<file path="src/rtl/fifo_write_arbiter.sv">
// fifo_write_arbiter: shares the clka-domain write port of the async FIFO
// among NUM_REQ requesters. Round-robin grants with bursts bounded by
// MAX_BURST. Writes are suppressed while full_clka is high.
// Optional feature macro: FIFO_WRITE_ARB_STATS_EN (per-requester word
// counters and a full-stall cycle counter, all saturating at 0xFFFF).
//
// state   | meaning
// --------+------------------------------------------------------------
// ST_IDLE | no grant held; arbitrate from rr_ptr when any req is set
// ST_BURST| one requester granted; streams until req drops or MAX_BURST
module fifo_write_arbiter #(
    parameter int NUM_REQ   = 4,
    parameter int DATA_W    = 8,
    parameter int MAX_BURST = 8
) (
    input  logic                      clka,
    input  logic                      resetb_clka,
    input  logic [NUM_REQ-1:0]        req_clka,
    input  logic [NUM_REQ*DATA_W-1:0] data_clka,
    output logic [NUM_REQ-1:0]        gnt_clka,
    output logic [NUM_REQ-1:0]        accept_clka,
    output logic [DATA_W-1:0]         din_clka,
    output logic                      wr_en_clka,
    input  logic                      full_clka
`ifdef FIFO_WRITE_ARB_STATS_EN
    ,
    output logic [NUM_REQ*16-1:0]     stat_words_clka,
    output logic [15:0]               stat_full_stall_clka
`endif
);

    localparam int IDX_W = (NUM_REQ > 1) ? $clog2(NUM_REQ) : 1;
    localparam int CNT_W = 8;

    typedef enum logic {ST_IDLE, ST_BURST} state_t;

    state_t             state_q, state_d;
    logic [NUM_REQ-1:0] gnt_q, gnt_d;
    logic [IDX_W-1:0]   win_q, win_d;
    logic [IDX_W-1:0]   rr_ptr_q, rr_ptr_d;
    logic [CNT_W-1:0]   burst_cnt_q, burst_cnt_d;

    logic [IDX_W-1:0]   nxt_ptr;
    logic               end_burst;
    logic [IDX_W:0]     pick;

    // First set request at or above start, wrapping; MSB flags "found".
    // Scanning k downward lets the closest candidate overwrite farther ones.
    function automatic logic [IDX_W:0] rr_pick(input logic [NUM_REQ-1:0] req,
                                               input logic [IDX_W-1:0]   start);
        logic [IDX_W:0]     res;
        logic [NUM_REQ-1:0] tmp;
        int                 j;
        res = '0;
        for (int k = NUM_REQ - 1; k >= 0; k--) begin
            j   = (int'(start) + k) % NUM_REQ;
            tmp = req >> j;
            if (tmp[0]) res = {1'b1, IDX_W'(j)};
        end
        return res;
    endfunction

    // Write-side outputs: accept only when granted, requesting and not full.
    always_comb begin
        accept_clka = gnt_q & req_clka & {NUM_REQ{~full_clka}};
        wr_en_clka  = |accept_clka;
        din_clka    = '0;
        for (int i = 0; i < NUM_REQ; i++) begin
            if (gnt_q[i]) din_clka = data_clka[i*DATA_W +: DATA_W];
        end
    end

    assign gnt_clka = gnt_q;

    // Next-state: arbitration, burst counting and back-to-back regrant.
    always_comb begin
        state_d     = state_q;
        gnt_d       = gnt_q;
        win_d       = win_q;
        rr_ptr_d    = rr_ptr_q;
        burst_cnt_d = burst_cnt_q;
        pick        = '0;
        nxt_ptr     = (win_q == IDX_W'(NUM_REQ - 1)) ? '0 : win_q + 1'b1;
        end_burst   = ~|(gnt_q & req_clka) |
                      (wr_en_clka & (burst_cnt_q == CNT_W'(MAX_BURST - 1)));
        case (state_q)
            ST_IDLE: begin
                pick = rr_pick(req_clka, rr_ptr_q);
                if (pick[IDX_W]) begin
                    gnt_d       = NUM_REQ'(1) << pick[IDX_W-1:0];
                    win_d       = pick[IDX_W-1:0];
                    burst_cnt_d = '0;
                    state_d     = ST_BURST;
                end
            end
            ST_BURST: begin
                if (wr_en_clka) burst_cnt_d = burst_cnt_q + 1'b1;
                if (end_burst) begin
                    // Searching from winner+1 leaves the old winner last in line.
                    rr_ptr_d    = nxt_ptr;
                    burst_cnt_d = '0;
                    pick        = rr_pick(req_clka, nxt_ptr);
                    if (pick[IDX_W]) begin
                        gnt_d = NUM_REQ'(1) << pick[IDX_W-1:0];
                        win_d = pick[IDX_W-1:0];
                    end else begin
                        gnt_d   = '0;
                        state_d = ST_IDLE;
                    end
                end
            end
            default: begin
                gnt_d   = '0;
                state_d = ST_IDLE;
            end
        endcase
    end

    // State register; reset drops the grant immediately.
    always_ff @(posedge clka or negedge resetb_clka) begin
        if (!resetb_clka) begin
            state_q     <= ST_IDLE;
            gnt_q       <= '0;
            win_q       <= '0;
            rr_ptr_q    <= '0;
            burst_cnt_q <= '0;
        end else begin
            state_q     <= state_d;
            gnt_q       <= gnt_d;
            win_q       <= win_d;
            rr_ptr_q    <= rr_ptr_d;
            burst_cnt_q <= burst_cnt_d;
        end
    end

`ifdef FIFO_WRITE_ARB_STATS_EN
    logic [NUM_REQ-1:0][15:0] stat_words_q;
    logic [15:0]              stat_stall_q;

    assign stat_words_clka      = stat_words_q;
    assign stat_full_stall_clka = stat_stall_q;

    // Saturating statistics counters.
    always_ff @(posedge clka or negedge resetb_clka) begin
        if (!resetb_clka) begin
            stat_words_q <= '0;
            stat_stall_q <= '0;
        end else begin
            for (int i = 0; i < NUM_REQ; i++) begin
                if (accept_clka[i] && (stat_words_q[i] != 16'hFFFF))
                    stat_words_q[i] <= stat_words_q[i] + 16'd1;
            end
            if ((|gnt_q) && full_clka && (stat_stall_q != 16'hFFFF))
                stat_stall_q <= stat_stall_q + 16'd1;
        end
    end
`endif

endmodule
</file>
<file path="config.mk">
export PLATFORM = ihp-sg13g2
export DESIGN_NAME = fifo_write_arbiter
export DESIGN_NICKNAME = d
export VERILOG_FILES = /design/src/rtl/fifo_write_arbiter.sv
export SDC_FILE = /design/constraint.sdc
export NUM_CORES = 1
export LEC_CHECK = 0
export BUFFER_PORTS_ARGS = -buffer_cell sg13g2_buf_2
export CORE_MARGIN = 30
export CORE_UTILIZATION = 51
export DETAILED_ROUTE_END_ITERATION = 10
export PLACE_DENSITY = 0.81
export SLEW_MARGIN = 20
export SYNTH_ARGS = -nofsm -noshare
export SYNTH_HDL_FRONTEND = slang
export SYNTH_SLANG_ARGS = --single-unit
</file>
<file path="constraint.sdc">
create_clock -name clka -period 1.22 [get_ports clka]
set_input_delay 0.244 -clock clka [delete_from_list [all_inputs] [get_ports clka]]
set_output_delay 0.244 -clock clka [all_outputs]
set_load 0.02 [all_outputs]
</file>
==> results.cfg, run 1 <==
[outcome]
outcome = complete, but fails checks
violations = negative setup slack

[cts]
cts_buffers = 5
htree_num_levels = 2
cts_root_buf = buf_2
hold_buffers = 0
cts_tree = done
cts_sinks = 17
clk_pin_slew_ns = 0.05
clock_latency_ns = 0.20
clock_path_buffers = 2

[floorplanning]
tapCellCount = 0
die_x_um = 129
initial_core_util_pct = 52.2
ios = 56
num_rows = 18
dieArea_um2 = 16700
fp.dieH_um = 129
coreArea_um2 = 4700

[timing]
rsz0062_at_grt = true
setup_viol = 7
fin_setup_tns_ns = -0.128
slew_violations = 0
fmax_ghz = 0.802
final.period_utilization_pct = 102
fanout_violations = 0
finalCriticalPeriod_ns = 1.25
fin_ws_ns = -0.0266
fin_skew_ns = 0.00452
relSlewSlack_pct = 91.1
worstMarginPinSlew_ns = 0.224
final_hold_viol_count = 0

[job]
cap_violations = 0

[place]
hpwlAfterDp_mm = 5.42
place_inst = 259
place_congestion = 0.624
io_buffers = 55

[worst_setup_path]
cp.buffers_inverters = 2
arrival_ns = 1.00
path_depth = 7
crit_chain = nor2b_2 > buf_2 > a22oi_1 > nor2_1 > a21oi_1 > o21ai_1 > buf_2
cp.required_ns = 0.98
cp_top_family = buffers and inverters
crit_top_cell = buf_2
slowest_stage = dfrbpq_2
critPathMaxStageDelay_ns = 0.19
reg2reg_depth = 5
cp_max_fo = 3
crit_type = reg -> out
critPathCaptureType = output pin
crit_path_start_kind = flip-flop

[synthesis]
yosysWarnings = 1
synth_top_cell_by_area = dfrbpq_1
ys_ff_latch = 17
syn_area_um2 = 2450
avgSynthCellArea_um2 = 13.3
synth_top_area_share_pct = 33.9
ys_top_cells_by_area = dfrbpq_1 (34%), nand2_1 (7.1%), a21oi_1 (6.3%)
synth_nets = 224
seq_area_frac_synth_pct = 33.9
synth.distinct_cells = 33
synthCells = 185

[global_route]
grtUsageTotal_pct = 5.26
antenna_found_initial = 0
grt_first_pass_wirelength_mm = 9.42
grt_max_degree = 9
overflow = 0
grt_pass1_vias = 1541

[worst_hold_path]
hold_path_class = in -> async

[power_and_ir_drop]
peakVddDrop_mv = 13.4
p_leak_uw = 0.109
p_per_area_nw_per_um2 = 822

[detailed_routing]
detail_route.wl_per_cell_um = 23.9
metal2_length_mm = 2.94
dr.pass1.iters = 4
post-route-drc-count = 0
vias = 1586
dr_wl_metal4_um = 123
initialDrtViolationCount = 148
viasPerCell = 5.81
ant_nets = 0
wl_mm = 6.53
wl_metal3_mm = 3.47
top_layer = Metal4

[layout]
fill_cells = 249
layout.cells.non_filler = 273
areaGrowthSynthToFinish_pct = 32.0
fin_util_pct = 68.9
antenna_cells = 0
drive_above_1_share_pct = 30.4
fin_nets = 311
## synthesized netlist by cell type (all sizes together)
| cell type | n |
|---|---|
| and4 | 3 |
| dfrbpq | 17 |
| nand3b | 1 |
| nor2 | 18 |
| a221oi | 2 |
| or2 | 5 |
| or3 | 1 |
| nand3 | 6 |
| o21ai | 16 |
| and3 | 3 |
| and2 | 5 |
| a21oi | 20 |
| nand2b | 6 |
| nor4 | 2 |
| a22oi | 13 |
| mux2 | 2 |
| inv | 10 |
| or4 | 2 |
| xor2 | 3 |
| xnor2 | 1 |
| buf | 7 |
| nor2b | 2 |
| nand2 | 24 |
| nor3 | 4 |
| nand4 | 2 |
| a21o | 10 |
## layout make-up
| cell class | instances | area, µm² | share of cell area, % |
|---|---|---|---|
| clock buffer | 5 | 45.4 | 1.40 |
| clock inverter | 3 | 16.3 | 0.504 |
| multi-input combinational | 151 | 1500 | 46.4 |
| inverter | 10 | 54.4 | 1.68 |
| sequential | 17 | 836 | 25.8 |
| timing repair buffer | 87 | 784 | 24.2 |
## state kept, by name (all words and copies together), names as in the netlist
name,cells
burst_cnt_q,8
gnt_clka,4
rr_ptr_q,2
win_q,2
state_q,1
## where the power goes
part / total [µW] / internal [µW] / switching (µW)
Clock: 219 / 88.7 / 131
Combinational: 1360 / 603 / 762
Sequential: 1080 / 972 / 106
## metal layers
layer   GRT usage [%]  vias up
Metal2           11.4      719
Metal5              0        -
Metal3           9.81       23
Metal1              -      844
Metal4              0        0
## per-stage QoR
stage / power [µW] / hold slack, ns / instance area (µm²) / setup slack, ns
finish: 2660 / 0.219 / 3240 / -0.0266
global route: 2840 / 0.194 / 3240 / -0.121
CTS: 2600 / 0.211 / 3180 / -0.0257
detailed placement: 2350 / 0.335 / 3090 / -0.00427
global placement: 2340 / 0.320 / 3090 / 0.00366
floorplan: 1910 / 0.292 / 2460 / 0.0874
## worst reg2reg max path: stages (launching register included)
cell and delay (ns):
dfrbpq_1 0.22, or4_1 0.19, or4_1 0.24, a21o_2 0.21
a21oi_1 0.08, a22oi_1 0.08
## cell families after synthesis
family,share of synthesized area [%]
AND/OR/NAND/NOR,30.9
AO/OA/AOI/OAI,26.1
flip-flops,33.9
buffers and inverters,5.25
XOR/XNOR,2.37
multiplexers,1.48
## final timing paths
| check | to | slack [ns] | from |
|---|---|---|---|
| worst min register to register | rr_ptr_q[0]$_DFFE_PN0P_ | 0.35 | rr_ptr_q[0]$_DFFE_PN0P_ |
| worst max-delay path | din_clka[0] | -0.03 | gnt_clka[0]$_DFFE_PN0P_ |
| max in group asynchronous | gnt_clka[2]$_DFFE_PN0P_ | 0.72 | resetb_clka |
| worst max register to register | gnt_clka[3]$_DFFE_PN0P_ | 0.08 | burst_cnt_q[5]$_DFFE_PN0P_ |
| worst min-delay path | burst_cnt_q[2]$_DFFE_PN0P_ | 0.22 | resetb_clka |
| min in group clka | state_q$_DFF_PN0_ | 0.34 | req_clka[3] |
## layout by cell type (no fill, tap or decap), types with 3 or more instances in the layout
cell and n:
buf_2 67, nor3_1 4, a21oi_2 4, a21o_1 9, nand2b_1 6, and2_1 5, and3_1 3, nand2_1 24
buf_1 22, nor2_1 17, a22oi_1 13, a21oi_1 16, inv_1 13, nand3_1 6, o21ai_1 16, or2_1 3
xor2_1 3, dfrbpq_1 15
## what timing repair did
action	CTS	global route
resized for setup	3	7
hold endpoints to repair	0	0
pin swaps	7	10
setup endpoints to repair	8	11
setup buffers	3	3
No activity file was read; power rests on OpenSTA's default activity.
==> run 2, diff against run 1 <==
--- a/config.mk
+++ b/config.mk
@@ -11,2 +11,3 @@
 export DETAILED_ROUTE_END_ITERATION = 10
+export GPL_ROUTABILITY_DRIVEN = 0
 export PLACE_DENSITY = 0.81
==> constraint.sdc (replaced) <==
create_clock -name clka -period 1.22 [get_ports clka]
set_input_delay 0 -clock clka [delete_from_list [all_inputs] [get_ports clka]]
set_output_delay 0 -clock clka [all_outputs]
set_load 0.02 [all_outputs]
==> run 2 against run 1 <==
  * The run now ends clean
  * Fmax grew 4.9%
  * Sequential power barely moved
  * Global-route usage down 0.12 points
  * Critical endpoint is now gnt_clka[2]$_DFFE_PN0P_
  * Largest cell class unchanged
  * Largest power group unchanged
==> results.cfg, run 2 (same netlist as run 1, synthesis figures left out) <==
[timing]
relSlewSlack_pct = 90.3
finalCriticalPeriod_ns = 1.19
worstMarginPinSlew_ns = 0.244
final_hold_viol_count = 0
setup_viol = 0
final.period_utilization_pct = 97.4
fmax_ghz = 0.842
slew_violations = 0
fin_skew_ns = 0.00173
fanout_violations = 0
fin_setup_tns_ns = 0

[layout]
areaGrowthSynthToFinish_pct = 27.4
drive_above_1_share_pct = 27.7
final_common_cell = buf_2
mostFrequentLayoutCells = buf_2 (62), nand2_1 (24), buf_1 (20), nor2_1 (17), a21oi_1 (17)
fill_cells = 258
largest_register_ffs = 8
fin_nets = 302
stdcell_area_um2 = 3130
regMostFlops = burst_cnt_q
antenna_cells = 0

[detailed_routing]
initialDrtViolationCount = 91
detail_route.wl_per_cell_um = 24.9
ant_nets = 0
wl_metal3_mm = 3.34
metal2_length_mm = 3.14
wl_mm = 6.58
post-route-drc-count = 0
dr.pass1.iters = 4
vias = 1567
dr_wl_metal4_um = 111
viasPerCell = 5.94

[worst_setup_path]
arrival_ns = 1.25
cp-startpoint = burst_cnt_q[5]$_DFFE_PN0P_
critPathCaptureType = flip-flop
crit_path_start_kind = flip-flop
r2r_start = burst_cnt_q[5]$_DFFE_PN0P_
cp_max_fo = 6
cp.required_ns = 1.28
crit_type = reg -> reg

[floorplanning]
fp.dieH_um = 129
initial_core_util_pct = 52.2
ios = 56
dieArea_um2 = 16700
coreArea_um2 = 4700
num_rows = 18
tapCellCount = 0
die_x_um = 129

[power_and_ir_drop]
p_leak_uw = 0.114
p_seq_share_pct = 41.6
p_per_area_nw_per_um2 = 824
p_int_uw = 1590
peakVddDrop_mv = 8.60
p_comb_share_pct = 50.2
p_sw_share_pct = 38.3
pwr-share-clk_pct = 8.3
switchingPower_uw = 986

[global_route]
grt_first_pass_wirelength_mm = 9.53
grt_pass1_vias = 1470
overflow = 0
grtUsageTotal_pct = 5.14
antenna_found_initial = 0
grt_max_degree = 9

[cts]
htree_num_levels = 2
clock_path_buffers = 2
clk_pin_slew_ns = 0.05
clock_latency_ns = 0.19
cts_tree = done
cts_buffers = 5
cts_root_buf = buf_2
cts_sinks = 17

[job]
cap_violations = 0

[worst_hold_path]
min_from = req_clka[3]
hold_path_class = in -> reg

[outcome]
outcome = completed

[place]
io_buffers = 55
hpwlAfterDp_mm = 5.47
dpl-instance-area_um2 = 3010
[run 2: metal layers]
layer	share of wire, %	GRT usage [%]
Metal5	0	0
Metal3	51	8.93
Metal4	1.7	0
Metal2	48	11.9
[run 2: area by class of cell]
type                    instances  area (µm²)  area share, %
repair buffers                 78         679           21.7
flip-flops and latches         17         835           26.7
clock inverters                 3        16.3          0.522
clock buffers                   5        45.4           1.45
inverters                      10        54.4           1.74
multi-input cells             151        1500           47.9
[run 2: power groups by stage]
| stage | clock network, µW | logic [µW] | registers, µW |
|---|---|---|---|
| 6_report | 213 | 1290 | 1070 |
| 3_3_place_gp | 0 | 1230 | 1080 |
| 2_1_floorplan | 0 | 810 | 1100 |
| 3_5_place_dp | 0 | 1240 | 1080 |
| 4_1_cts | 217 | 1260 | 1070 |
| 5_1_grt | 241 | 1420 | 1090 |
[run 2: worst paths after layout]
check / endpoint / slack [ns] / depth (start not counted)
worst max-delay path: gnt_clka[2]$_DFFE_PN0P_ / 0.03 / 5
min in group asynchronous: state_q$_DFF_PN0_ / 0.34 / 2
worst min register to register: gnt_clka[0]$_DFFE_PN0P_ / 0.33 / 2
worst min-delay path: state_q$_DFF_PN0_ / 0.05 / 3
max in group asynchronous: burst_cnt_q[2]$_DFFE_PN0P_ / 0.59 / 3
worst max register to register: gnt_clka[2]$_DFFE_PN0P_ / 0.03 / 5
[run 2: critical path, stage by stage, from the launching register on]
cell      delay (ns)
dfrbpq_1        0.21
or4_1           0.20
or4_1           0.29
a21o_2          0.19
buf_1           0.09
o21ai_1         0.09
[run 2: what timing repair did]
action                                 CTS  global route
hold buffers                             1             0
gates resized for setup                  0             5
endpoints found under the hold margin    1             0
setup endpoints to repair                0            10
setup buffers                            0             4
[run 2: stage by stage]
| step | cells | setup WS, ns | utilization (%) | power (µW) | hold WS, ns |
|---|---|---|---|---|---|
| finish | 264 | 0.0319 | 66.5 | 2580 | 0.0539 |
| detailed placement | 251 | 0.0573 | 64.0 | 2320 | 0.177 |
| CTS | 260 | 0.0320 | 65.7 | 2540 | 0.0603 |
| global route | 264 | -0.00648 | 66.5 | 2750 | 0.0518 |
| global placement | 251 | 0.102 | 64.0 | 2300 | 0.178 |
| floorplan | 185 | 0.148 | - | 1910 | 0.0556 |
==> run 3, diff against run 2 <==
--- a/config.mk
+++ b/config.mk
@@ -9,6 +9,6 @@
 export CORE_MARGIN = 30
-export CORE_UTILIZATION = 51
+export CORE_UTILIZATION = 55
 export DETAILED_ROUTE_END_ITERATION = 10
 export GPL_ROUTABILITY_DRIVEN = 0
-export PLACE_DENSITY = 0.81
+export PLACE_DENSITY = 0.87
 export SLEW_MARGIN = 20
==> constraint.sdc (replaced) <==
create_clock -name clka -period 1.48 [get_ports clka]
set_input_delay 0 -clock clka [delete_from_list [all_inputs] [get_ports clka]]
set_output_delay 0 -clock clka [all_outputs]
set_load 0.01 [all_outputs]
==> run 3 against run 2 <==
  * Worst hold slack lost 0.035 ns
  * Clock power shrank 18%
  * Power shrank 23%
==> results.cfg, run 3 (same netlist as run 1, synthesis figures left out) <==
[cts]
cts_tree = done
clock_path_buffers = 2
cts_root_buf = buf_2
hold_buffers = 0
cts_resized = 0
clk_pin_slew_ns = 0.06
cts_buffers = 5
post-cts-setup-buffers = 0
cts_sinks = 17
htree_num_levels = 2
clock_latency_ns = 0.18

[worst_setup_path]
cp.buffers_inverters = 1
crit_chain = nor2b_1 > a22oi_1 > nor2_1 > a21oi_1 > o21ai_1 > buf_2
cp.required_ns = 1.48
cp-startpoint = gnt_clka[0]$_DFFE_PN0P_
crit_path_start_kind = flip-flop
slowest_stage = nor2b_1
cp_max_fo = 8
cp_top_family = simple AND/OR/NAND/NOR gates
critPathCaptureType = output pin
crit_type = reg -> out
critPathMaxStageDelay_ns = 0.32
arrival_ns = 1.21
r2r_start = burst_cnt_q[0]$_DFFE_PN0P_

[global_route]
grt_pass1_vias = 1482
grtUsageTotal_pct = 5.30
grt_max_degree = 9
overflow = 0
antenna_found_initial = 0
grt_first_pass_wirelength_mm = 9.55

[layout]
areaGrowthSynthToFinish_pct = 22.8
antenna_cells = 0
fin_util_pct = 70.8
fill_cells = 231
mostFrequentLayoutCells = buf_2 (60), nand2_1 (24), nor2_1 (17), a21oi_1 (17), dfrbpq_1 (17)
fin_nets = 289
regMostFlops = burst_cnt_q
largest_register_ffs = 8
final_common_cell = buf_2
drive_above_1_share_pct = 27.1

[detailed_routing]
wl_mm = 6.23
initialDrtViolationCount = 110
detail_route.wl_per_cell_um = 24.8
viasPerCell = 6.05
vias = 1518
ant_nets = 0
dr.pass1.iters = 4
post-route-drc-count = 0

[power_and_ir_drop]
p_leak_uw = 0.0919
p_per_area_nw_per_um2 = 659
peakVddDrop_mv = 5.45

[timing]
fin_skew_ns = 0.00581
worstMarginPinSlew_ns = 0.321
final_hold_viol_count = 0
slew_violations = 0
fin_setup_tns_ns = 0
fanout_violations = 0
relSlewSlack_pct = 87.2
rsz0062_at_grt = false
setup_viol = 0
final.period_utilization_pct = 81.7
finalCriticalPeriod_ns = 1.21
fmax_ghz = 0.827

[floorplanning]
fp.dieH_um = 127
dieArea_um2 = 16100
ios = 56
tapCellCount = 0
coreArea_um2 = 4260
die_x_um = 127
initial_core_util_pct = 57.7
num_rows = 17

[worst_hold_path]
hold_path_class = in -> async

[job]
cap_violations = 0

[place]
io_buffers = 55
hpwlAfterDp_mm = 5.31

[outcome]
outcome = completed
==> run 3: power breakdown <==
group | total, µW | switching, µW | internal, µW
Combinational | 891 | 493 | 397
Sequential | 921 | 124 | 798
Clock | 174 | 101 | 73.2
Total | 1990 | 718 | 1270
==> run 3: area by class of cell <==
type	instances	area, µm²	area share, %
Clock inverter	3	16.3	0.542
Clock buffer	5	45.4	1.51
Multi-Input combinational cell	151	1490	49.5
Inverter	10	54.4	1.81
Timing Repair Buffer	65	572	19.0
Sequential cell	17	833	27.6
==> run 3: worst paths after layout <==
check / endpoint / slack, ns / depth (start not counted)
setup / recovery: din_clka[7] / 0.27 / 6
hold / removal: burst_cnt_q[2]$_DFFE_PN0P_ / 0.02 / 1
setup reg to reg: gnt_clka[1]$_DFFE_PN0P_ / 0.30 / 5
hold reg to reg: gnt_clka[0]$_DFFE_PN0P_ / 0.33 / 2
max in group asynchronous: gnt_clka[0]$_DFFE_PN0P_ / 1.18 / 2
min in group clka: state_q$_DFF_PN0_ / 0.08 / 3
==> run 3: metrics by stage <==
| stage | instances | setup slack, ns | cell area (µm²) | total power, µW | hold slack, ns |
|---|---|---|---|---|---|
| floorplan | 185 | 0.415 | 2450 | 1500 | 0.0353 |
| global placement | 243 | 0.350 | 2950 | 1800 | 0.208 |
| detailed placement | 243 | 0.329 | 2950 | 1820 | 0.208 |
| CTS | 251 | 0.263 | 3010 | 1990 | 0.0157 |
| global route | 251 | 0.102 | 3010 | 2130 | 0.0115 |
| finish | 251 | 0.270 | 3010 | 1990 | 0.0187 |
==> run 3: layer usage <==
| metal | routed length [µm] | GRT usage, % | vias to the layer above |
|---|---|---|---|
| Metal5 | 0 | 0 | - |
| Metal4 | 135 | 0 | 0 |
| Metal3 | 3070 | 9.05 | 28 |
| Metal2 | 3030 | 12.5 | 687 |
| Metal1 | - | - | 803 |
